File: src/rtl/noc_tx_arbiter_if.sv
// noc_tx_arbiter_if: flit handshake bundle between the three TX queues, the arbiter and the interdevice controller
interface noc_tx_arbiter_if #(parameter int FLIT_W = 128);
  logic [FLIT_W-1:0] ack_flit;
  logic              ack_flit_valid;
  logic              ack_flit_ready;
  logic [FLIT_W-1:0] wack_flit;
  logic              wack_flit_valid;
  logic              wack_flit_last;
  logic              wack_flit_ready;
  logic [FLIT_W-1:0] fwd_flit;
  logic              fwd_flit_valid;
  logic              fwd_flit_last;
  logic              fwd_flit_ready;
  logic [FLIT_W-1:0] flit_out;
  logic              flit_out_valid;
  logic              flit_out_ready;
  modport slave (
    input  ack_flit, ack_flit_valid, wack_flit, wack_flit_valid, wack_flit_last,
    input  fwd_flit, fwd_flit_valid, fwd_flit_last, flit_out_ready,
    output ack_flit_ready, wack_flit_ready, fwd_flit_ready, flit_out, flit_out_valid
  );
  modport master (
    output ack_flit, ack_flit_valid, wack_flit, wack_flit_valid, wack_flit_last,
    output fwd_flit, fwd_flit_valid, fwd_flit_last, flit_out_ready,
    input  ack_flit_ready, wack_flit_ready, fwd_flit_ready, flit_out, flit_out_valid
  );
endinterface

File: src/rtl/noc_tx_arbiter.sv
// noc_tx_arbiter: packet-locked arbiter sharing the TX channel among ack, retransmit and forward queues
module noc_tx_arbiter #(
  parameter int FLIT_W       = 128,
  parameter int STARVE_LIMIT = 16,
  parameter int CNT_W        = 5
) (
  input  logic       nocclk,
  input  logic       rst_n,
  noc_tx_arbiter_if.slave bus,
  output logic [1:0] grant_owner,
  output logic       locked
);
  typedef enum logic [1:0] {IDLE, LK_WACK, LK_FWD} state_t;
  localparam logic [1:0] SRC_NONE = 2'd0, SRC_ACK = 2'd1, SRC_WACK = 2'd2, SRC_FWD = 2'd3;
  localparam logic [CNT_W-1:0] LIMIT = CNT_W'(STARVE_LIMIT);
  state_t            state_q;
  logic              rr_fwd_q;
  logic [CNT_W-1:0]  wcnt_q, fcnt_q;
  logic [FLIT_W-1:0] out_q;
  logic              out_v_q, locked_q;
  logic [1:0]        owner_q;
  logic              slot_free, w_starve, f_starve, sel_last, wq;
  logic [1:0]        idle_sel, sel;
  logic [FLIT_W-1:0] sel_flit;
  // Starved requesters win first, then ack, then the round-robin pick between wack and fwd.
  assign slot_free = !out_v_q || bus.flit_out_ready;
  assign w_starve  = bus.wack_flit_valid && wcnt_q == LIMIT;
  assign f_starve  = bus.fwd_flit_valid && fcnt_q == LIMIT;
  assign idle_sel  = w_starve ? SRC_WACK : f_starve ? SRC_FWD : bus.ack_flit_valid ? SRC_ACK :
                     (bus.wack_flit_valid && (!rr_fwd_q || !bus.fwd_flit_valid)) ? SRC_WACK :
                     bus.fwd_flit_valid ? SRC_FWD : SRC_NONE;
  assign sel       = !slot_free ? SRC_NONE : state_q == IDLE ? idle_sel :
                     state_q == LK_WACK ? (bus.wack_flit_valid ? SRC_WACK : SRC_NONE) :
                     (bus.fwd_flit_valid ? SRC_FWD : SRC_NONE);
  assign wq        = sel == SRC_WACK || sel == SRC_FWD;
  assign sel_last  = sel == SRC_WACK ? bus.wack_flit_last : bus.fwd_flit_last;
  assign sel_flit  = sel == SRC_ACK ? bus.ack_flit : sel == SRC_WACK ? bus.wack_flit : bus.fwd_flit;
  assign bus.ack_flit_ready  = sel == SRC_ACK;
  assign bus.wack_flit_ready = sel == SRC_WACK;
  assign bus.fwd_flit_ready  = sel == SRC_FWD;
  assign bus.flit_out        = out_q;
  assign bus.flit_out_valid  = out_v_q;
  assign grant_owner         = owner_q;
  assign locked              = locked_q;
  // Output stage, packet lock FSM, round-robin pointer and starvation counters.
  always_ff @(posedge nocclk or negedge rst_n) begin
    if (!rst_n) begin
      state_q  <= IDLE;
      rr_fwd_q <= 1'b0;
      wcnt_q   <= '0;
      fcnt_q   <= '0;
      out_q    <= '0;
      out_v_q  <= 1'b0;
      owner_q  <= SRC_NONE;
      locked_q <= 1'b0;
    end else begin
      if (sel != SRC_NONE) begin
        out_q   <= sel_flit;
        out_v_q <= 1'b1;
        owner_q <= sel;
      end else if (bus.flit_out_ready) begin
        out_v_q <= 1'b0;
      end
      if (wq && sel_last) begin
        state_q  <= IDLE;
        locked_q <= 1'b0;
        rr_fwd_q <= sel == SRC_WACK;
      end else if (wq && state_q == IDLE) begin
        state_q  <= sel == SRC_WACK ? LK_WACK : LK_FWD;
        locked_q <= 1'b1;
      end
      wcnt_q <= sel == SRC_WACK ? '0 : (bus.wack_flit_valid && wcnt_q != LIMIT) ? wcnt_q + CNT_W'(1) : wcnt_q;
      fcnt_q <= sel == SRC_FWD ? '0 : (bus.fwd_flit_valid && fcnt_q != LIMIT) ? fcnt_q + CNT_W'(1) : fcnt_q;
    end
  end
endmodule
File: src/flat_wrapper.sv
// flat-port wrapper written by rule: the top's interface ports become plain ports
module noc_tx_arbiter_flat 
#(
  parameter int FLIT_W       = 128,
  parameter int STARVE_LIMIT = 16,
  parameter int CNT_W        = 5
)
  (nocclk, rst_n, grant_owner, locked, bus_ack_flit, bus_ack_flit_valid, bus_wack_flit, bus_wack_flit_valid, bus_wack_flit_last, bus_fwd_flit, bus_fwd_flit_valid, bus_fwd_flit_last, bus_flit_out_ready, bus_ack_flit_ready, bus_wack_flit_ready, bus_fwd_flit_ready, bus_flit_out, bus_flit_out_valid);
  noc_tx_arbiter_if #(.FLIT_W(FLIT_W)) bus_i ();
  input  logic nocclk;
  input  logic rst_n;
  output logic [1:0] grant_owner;
  output logic locked;
  input wire logic [$bits(bus_i.ack_flit)-1:0] bus_ack_flit;
  input wire logic [$bits(bus_i.ack_flit_valid)-1:0] bus_ack_flit_valid;
  input wire logic [$bits(bus_i.wack_flit)-1:0] bus_wack_flit;
  input wire logic [$bits(bus_i.wack_flit_valid)-1:0] bus_wack_flit_valid;
  input wire logic [$bits(bus_i.wack_flit_last)-1:0] bus_wack_flit_last;
  input wire logic [$bits(bus_i.fwd_flit)-1:0] bus_fwd_flit;
  input wire logic [$bits(bus_i.fwd_flit_valid)-1:0] bus_fwd_flit_valid;
  input wire logic [$bits(bus_i.fwd_flit_last)-1:0] bus_fwd_flit_last;
  input wire logic [$bits(bus_i.flit_out_ready)-1:0] bus_flit_out_ready;
  output wire logic [$bits(bus_i.ack_flit_ready)-1:0] bus_ack_flit_ready;
  output wire logic [$bits(bus_i.wack_flit_ready)-1:0] bus_wack_flit_ready;
  output wire logic [$bits(bus_i.fwd_flit_ready)-1:0] bus_fwd_flit_ready;
  output wire logic [$bits(bus_i.flit_out)-1:0] bus_flit_out;
  output wire logic [$bits(bus_i.flit_out_valid)-1:0] bus_flit_out_valid;
  assign bus_i.ack_flit = bus_ack_flit;
  assign bus_i.ack_flit_valid = bus_ack_flit_valid;
  assign bus_i.wack_flit = bus_wack_flit;
  assign bus_i.wack_flit_valid = bus_wack_flit_valid;
  assign bus_i.wack_flit_last = bus_wack_flit_last;
  assign bus_i.fwd_flit = bus_fwd_flit;
  assign bus_i.fwd_flit_valid = bus_fwd_flit_valid;
  assign bus_i.fwd_flit_last = bus_fwd_flit_last;
  assign bus_i.flit_out_ready = bus_flit_out_ready;
  assign bus_ack_flit_ready = bus_i.ack_flit_ready;
  assign bus_wack_flit_ready = bus_i.wack_flit_ready;
  assign bus_fwd_flit_ready = bus_i.fwd_flit_ready;
  assign bus_flit_out = bus_i.flit_out;
  assign bus_flit_out_valid = bus_i.flit_out_valid;
  noc_tx_arbiter #(.FLIT_W(FLIT_W), .STARVE_LIMIT(STARVE_LIMIT), .CNT_W(CNT_W)) u_core (.nocclk(nocclk), .rst_n(rst_n), .bus(bus_i), .grant_owner(grant_owner), .locked(locked));
endmodule
File: config.mk
export PLATFORM = asap7
export DESIGN_NAME = noc_tx_arbiter_flat
export DESIGN_NICKNAME = d
export VERILOG_FILES = /design/src/rtl/noc_tx_arbiter_if.sv /design/src/rtl/noc_tx_arbiter.sv /design/src/flat_wrapper.sv
export SDC_FILE = /design/constraint.sdc
export NUM_CORES = 1
export LEC_CHECK = 0
export BUFFER_PORTS_ARGS = -buffer_cell BUFx4_ASAP7_75t_R
export CAP_MARGIN = 20
export CELL_PAD_IN_SITES_DETAIL_PLACEMENT = 1
export CELL_PAD_IN_SITES_GLOBAL_PLACEMENT = 1
export CORE_MARGIN = 1
export CORE_UTILIZATION = 39
export CORNER = WC
export CTS_CLUSTER_DIAMETER = 15
export DETAILED_ROUTE_END_ITERATION = 16
export HOLD_SLACK_MARGIN = 12.0
export PLACE_DENSITY = 0.88
export SYNTH_ARGS = -nofsm -noshare
export SYNTH_HDL_FRONTEND = slang
export SYNTH_SLANG_ARGS = --single-unit
File: constraint.sdc
# times in ps, capacitances in fF
create_clock -name nocclk -period 1830 [get_ports nocclk]
set_input_delay 366 -clock nocclk [delete_from_list [all_inputs] [get_ports nocclk]]
set_output_delay 366 -clock nocclk [all_outputs]
set_load 1 [all_outputs]
==> metrics, run 1 <==
GRT Total Usage=13.5%; diodes inserted=0; area occupied by multi-input gates=57.4 um^2; Mapped Cells=1110; Final Max Slew Viols=0; NumNets Final=1973; total gr overflow=0; HP Class=reg -> reg; Worst-Skew Late Latency=126 ps; worst slew pin tran=292 ps; CTS tree=done; Syn. warnings=1; cts hold-fix bufs=0; core area=350 um^2; CTS resizes=0; layout cell share with drive strength beyond 1=38.5%; P&R area growth vs syn=37.4%; vias in the first global route=12522; height of the die=20.8 um; 1st-pass router iterations=7; TritonCTS buffer count=17; Yosys reg bits=145; fill count=2559; power density cells=3070 nW/um^2; Setup Skew=6.80 ps; final critical-path required period=1182 ps; LEAKAGE=2010 nW; Max Fanout on Critical Path=16; full die area=434 um^2; Max-slew headroom=8.85%; final wirelength=4970 um; Final ANT Viol Nets=0; RSZ-0062 raised after global routing=false; Root Driver=BUFx4; # H-tree levels=4; Die W=20.8 um; Routability Congestion=0.589; status=finished clean; DPL Wire Length=3660 um; Max-Cap Viols=0; Final period util=64.6%; mapped cell area=138 um^2; CP required=1464 ps; syn_area_per_cell=0.125 um^2; Final Hold Viols=0; worst vdd ir=1.16 mV; distinct cell type count after synthesis=30; Clock Tree Buf Depth=2; Avg WL per Cell=2.87 um; Port Buf Inserts=526; post-DR vias/cell=7.52; Clock Sinks=145; first-pass GRT wire length=7250 um; Starting DRT DRC Count=369; CP Class=in -> out; DR vias=13033; sequential share of the synthesized area=39.7%; M2 Use GR=27.6%; maximum number of pins on one net before global-route repair=91; register cell area after layout=55.0 um^2; final setup TNS=0 ps; Post-CTS Setup Bufs=0; most crowded layer after global routing=M2; CP Launch Type=input pin; worst setup margin=648 ps; maximum clock rate=0.846 GHz; initial core utilization=39.5%; pre-CTS WS=648 ps; cell row count=69; IO Count=527; Clock Pin Slew Worst Setup and Hold Paths=22 ps; M4 Use GR=7.29%; Critical Path End Type=output port; drt drc=0; final-report setup violation count=0; M3 Usage GRT=24.1%; Critical Path AT=816 ps
[worst paths after layout]
check                                     endpoint  slack (ps)               startpoint  cells after the start
setup / recovery                bus_fwd_flit_ready         648       bus_fwd_flit_valid                      8
hold / removal             u_core.bus.flit_out[31]          99  u_core.bus.flit_out[31]                      2
min in group asynchronous  u_core.bus.flit_out[64]         239                    rst_n                      1
max in group asynchronous  u_core.bus.flit_out[59]        1314                    rst_n                      2
hold reg to reg            u_core.bus.flit_out[31]          99  u_core.bus.flit_out[31]                      2
setup reg to reg                 u_core.state_q[1]        1003         u_core.wcnt_q[0]                      8
[where the power goes]
part	switching (mW)	internal [mW]
sequential	0.0140	0.131
clock	0.0292	0.0510
combinational	0.170	0.185
[logic make-up after synthesis]
| logic type | after synthesis | share of synthesized area (%) |
|---|---|---|
| flops | 145 | 39.7 |
| compound gates | 414 | 30.3 |
| other cells | 1 | 0.0316 |
| buf+inv | 378 | 18.8 |
| simple gates | 169 | 10.8 |
| xor+xnor | 3 | 0.348 |
[Yosys cell counts]
master | count | area, um^2
AO211x2 | 1 | 0.233
OA21x2 | 7 | 0.714
XNOR2x2 | 2 | 0.321
AND5x1 | 2 | 0.233
AO221x1 | 1 | 0.146
OAI21x1 | 4 | 0.467
BUFx6f | 2 | 0.292
NOR2x1 | 7 | 0.612
OA222x2 | 12 | 2.10
NAND2x1 | 12 | 1.05
TIEHIx1 | 1 | 0.0437
BUFx2 | 178 | 13.0
OR2x2 | 5 | 0.437
AOI211x1 | 1 | 0.175
OR4x1 | 3 | 0.306
AND2x2 | 9 | 0.787
BUFx12f | 10 | 2.62
DFFASRHQNx1 | 145 | 55.0
AND2x4 | 1 | 0.146
AND4x1 | 2 | 0.204
AOI21x1 | 1 | 0.117
XOR2x2 | 1 | 0.160
INVx1 | 146 | 6.39
AND3x1 | 6 | 0.525
AO32x1 | 131 | 15.3
OR3x1 | 122 | 10.7
BUFx3 | 42 | 3.67
AO21x1 | 254 | 22.2
OA31x2 | 1 | 0.219
AO31x2 | 1 | 0.233
[layer usage]
layer | up-vias | wire (um)
M7 | - | 6
M5 | 2 | 537
M1 | 4621 | -
M4 | 376 | 758
M6 | 2 | 0
M3 | 1223 | 2130
M2 | 6809 | 1540
[through the flow]
stage          power (mW)  hold WS, ps  utilization, %  cells  instance area (um^2)
2_1_floorplan       0.471          105               -   1254                   145
3_3_place_gp        0.499         99.0            52.6   1700                   184
3_5_place_dp        0.503          100            52.6   1700                   184
4_1_cts             0.583          100            54.3   1732                   190
5_1_grt             0.604          101            54.3   1732                   190
6_report            0.583         99.5            54.3   1732                   190
[cells in the final DEF (no fill, tap or decap), types with 2 or more instances in the layout]
cell type and instances:
NAND2x1 12, AO32x1 130, AND2x2 9, TIEHIx1 145
BUFx2 5, NOR2x1 7, AO21x1 253, AND4x1 2
BUFx8 3, AND3x1 6, XNOR2x2 2, OR2x2 5
INVx1 146, AND5x1 2, DFFASRHQNx1 145, OA222x2 12
INVx4 2, BUFx3 7, BUFx6f 2, OR3x1 122
BUFx4 526, OR4x1 3, OAI21x1 4, BUFx10 25
OA21x2 7
[area by class of cell]
| type | instances | area share, % |
|---|---|---|
| Tie cell | 145 | 3.34 |
| Timing Repair Buffer | 540 | 28.9 |
| Inverter | 146 | 3.36 |
| Multi-Input combinational cell | 586 | 30.2 |
| Tap cell | 138 | 2.12 |
| Clock inverter | 3 | 0.130 |
| Clock buffer | 29 | 3.01 |
| Sequential cell | 145 | 28.9 |
[state kept, by name, summed over array words and instances (netlist names)]
name / cells
u_core.bus.flit_out: 128
u_core.grant_owner: 2
u_core.rr_fwd_q: 1
u_core.bus.flit_out_valid: 1
u_core.state_q: 2
u_core.locked: 1
u_core.fcnt_q: 5
u_core.wcnt_q: 5
[worst max-delay path, cell delays in order]
cell     delay, ps
BUFx4           40
NAND2x1         23
OR4x1           76
AO221x1         69
NAND2x1        109
NAND2x1         62
INVx1           27
BUFx4           40
Note: power is estimated with default switching activity, not from simulation.
==> run 2, diff against run 1 <==
--- a/config.mk
+++ b/config.mk
@@ -10,12 +10,12 @@
 export CELL_PAD_IN_SITES_DETAIL_PLACEMENT = 1
 export CELL_PAD_IN_SITES_GLOBAL_PLACEMENT = 1
 export CORE_MARGIN = 1
-export CORE_UTILIZATION = 39
+export CORE_UTILIZATION = 36
 export CORNER = WC
 export CTS_CLUSTER_DIAMETER = 15
 export DETAILED_ROUTE_END_ITERATION = 16
 export HOLD_SLACK_MARGIN = 12.0
-export PLACE_DENSITY = 0.88
+export PLACE_DENSITY = 0.82
 export SYNTH_ARGS = -nofsm -noshare
 export SYNTH_HDL_FRONTEND = slang
 export SYNTH_SLANG_ARGS = --single-unit
==> constraint.sdc (replaced) <==
# times in ps, capacitances in fF
create_clock -name nocclk -period 1160 [get_ports nocclk]
set_input_delay 232 -clock nocclk [delete_from_list [all_inputs] [get_ports nocclk]]
set_output_delay 232 -clock nocclk [all_outputs]
set_load 1 [all_outputs]
==> run 2 against run 1 <==
  * Clock power rose by 44%
  * Via count fell by 0.52%
  * Design area rose by 0.25%
  * Non-clock buffer count rose by 3
  * Global-route usage fell by 1.0 points
  * Die area rose by 7.5%
  * Critical path depth did not move
  * Highest routed layer is now M5
==> metrics, run 2 (same netlist as run 1, synthesis figures left out) <==
status=finished clean (unchanged); Routability Congestion=0.580 (was 0.589); r2r setup slk=386 ps (was 1003 ps); critical path's largest stage delay=85 ps (was 109 ps); GRT Total Usage=12.5% (was 13.5%); layout cell share with drive strength beyond 1=38.6% (was 38.5%); Critical Path AT=641 ps (was 816 ps); delay-heaviest family, CP=simple AND/OR/NAND/NOR gates (unchanged); power density cells=4800 nW/um^2 (was 3070 nW/um^2); Clock Tree Buf Depth=2 (unchanged); Setup Skew=7.42 ps (was 6.80 ps); final-report setup violation count=0 (unchanged); Post-CTS Setup Bufs=0 (unchanged); Tot Pwr=915 uW (was 583 uW); TritonCTS buffer count=17 (unchanged); initial core utilization=36.4% (was 39.5%); wl on M2=1620 um (was 1540 um); worst slew pin tran=245 ps (was 292 ps); Clock Sinks=145 (unchanged); CTS tree=done (unchanged); final critical-path required period=873 ps; final setup TNS=0 ps (unchanged); wire length on M4=711 um (was 758 um); full die area=467 um^2 (was 434 um^2); RR Startpoint=u_core.fcnt_q[0] (was u_core.wcnt_q[0]); Starting DRT DRC Count=327 (was 369); routed wl M3=2100 um (was 2130 um); Root Driver=BUFx4 (unchanged); post-DR vias/cell=7.45 (was 7.52); CP required=928 ps (was 1464 ps); 1st-pass router iterations=4 (was 7); Max Fanout on Critical Path=25 (was 16); Final Hold Viols=0 (unchanged); CP Launch Type=input pin (unchanged); Worst Min Path Start=u_core.bus.flit_out[30] (was u_core.bus.flit_out[31]); maximum number of pins on one net before global-route repair=90 (was 91); Worst path most repeated cell=BUFx4 (was NAND2x1); diodes inserted=0 (unchanged); Crit-path slowest cell=OA21x2 (was NAND2x1); Hold WS=99.6 ps (was 99.5 ps); height of the die=21.6 um (was 20.8 um); drt drc=0 (unchanged); WP buf/inv=3 (unchanged); LEAKAGE=2020 nW (was 2010 nW); RSZ-0062 raised after global routing=false (unchanged); vias in the first global route=12678 (was 12522); Final period util=75.3%; P&R area growth vs syn=37.7% (was 37.4%); DPL Wire Length=3630 um (was 3660 um); CP Launch Point=bus_wack_flit_valid (was bus_fwd_flit_valid); final wirelength=4970 um (about the same); Max-Cap Viols=0 (unchanged); cts hold-fix bufs=0 (unchanged); Worst-Skew Late Latency=127 ps (was 126 ps); NumNets Final=1976 (was 1973); first-pass GRT wire length=7210 um (was 7250 um); total gr overflow=0 (unchanged); # H-tree levels=4 (unchanged); Hold Path Sink=u_core.bus.flit_out[30] (was u_core.bus.flit_out[31]); Port Buf Inserts=526 (unchanged); DR vias=12965 (was 13033); Cell Chain, Critical Path=BUFx4 -> AND2x2 -> AND5x1 -> OA31x2 -> OA21x2 -> NAND2x1 -> INVx1 -> BUFx4 (was BUFx4 -> NAND2x1 -> OR4x1 -> AO221x1 -> NAND2x1 -> NAND2x1 -> INVx1 -> BUFx4); CP Class=in -> out (unchanged); commonest non-fill, non-tap cells in the layout=BUFx4, AO21x1, INVx1 (unchanged); Critical Path End Type=output port (unchanged); core area=380 um^2 (was 350 um^2); IO Count=527 (unchanged); Final Max Slew Viols=0 (unchanged); commonest non-fill, non-tap cell in the layout=BUFx4 (unchanged); CTS resizes=0 (unchanged); RR Endpoint=u_core.bus.flit_out[9] (was u_core.state_q[1]); worst vdd ir=2.38 mV (was 1.16 mV); max FFs per register=128 (unchanged); worst setup margin=287 ps (was 648 ps); Avg WL per Cell=2.85 um (was 2.87 um); Die W=21.6 um (was 20.8 um); Hold Path Depth=2 (unchanged); FF-to-FF path depth=8 (unchanged); maximum clock rate=1.15 GHz; pre-CTS WS=260 ps (was 648 ps); Max-slew headroom=23.5% (was 8.85%); HP Class=reg -> reg (unchanged); Final ANT Viol Nets=0 (unchanged); cell row count=72 (was 69); Clock Pin Slew Worst Setup and Hold Paths=23 ps (was 22 ps)
## run 2: cell count changes in the layout (fill, tap and decap cells not counted), sizes merged
| cell | change |
|---|---|
| BUF | -3 |
| INV | +6 |
## run 2: cell type report
class | count | area (um^2)
fillers | 2659 | 189
multi-input cells | 586 | 57.4
repair buffers | 543 | 55.9
flip-flops and latches | 145 | 55.0
inverters | 146 | 6.39
tie cells | 145 | 6.34
clock buffers | 23 | 4.56
well taps | 144 | 4.20
clock inverters | 9 | 0.802
## run 2: routing by layer
metal  part of all wire, %  track usage [%]  vias up
M6                       0                0        0
M4                      14             6.21      373
M2                      33             26.4     6804
M7                       0                0        -
M1                       -                -     4627
M3                      42             22.1     1161
M5                      11             7.86        0
## run 2: power breakdown
group / switching (mW) / leakage, nW / total [mW] / internal [mW]
Sequential: 0.0220 / 341 / 0.229 / 0.207
Clock: 0.0492 / 107 / 0.116 / 0.0670
Combinational: 0.271 / 1570 / 0.569 / 0.297
## run 2: per-stage QoR
| step | util (%) | instances | instance area (um^2) |
|---|---|---|---|
| finish | 50.1 | 1741 | 191 |
| global route | 50.1 | 1741 | 191 |
| CTS | 50.0 | 1739 | 190 |
| detailed placement | 48.6 | 1707 | 185 |
| global placement | 48.6 | 1707 | 185 |
| floorplan | - | 1254 | 145 |
## run 2: worst reg2reg max path, delay by kind of cell, from the launching register on
| kind | cells | stage delay, ps |
|---|---|---|
| buffers and inverters | 2 | 291 |
| flip-flops | 1 | 123 |
| AO/OA/AOI/OAI | 3 | 167 |
| AND/OR/NAND/NOR | 3 | 161 |
## run 2: how the worst max path moves through the flow
stage | end | cells past startpoint
3_3_place_gp | u_core.bus.flit_out[10] | 9
5_1_grt | bus_fwd_flit_ready | 8
6_report | bus_fwd_flit_ready | 8
3_5_place_dp | u_core.bus.flit_out[84] | 9
2_1_floorplan | bus_fwd_flit_ready | 10
4_1_cts | bus_fwd_flit_ready | 8
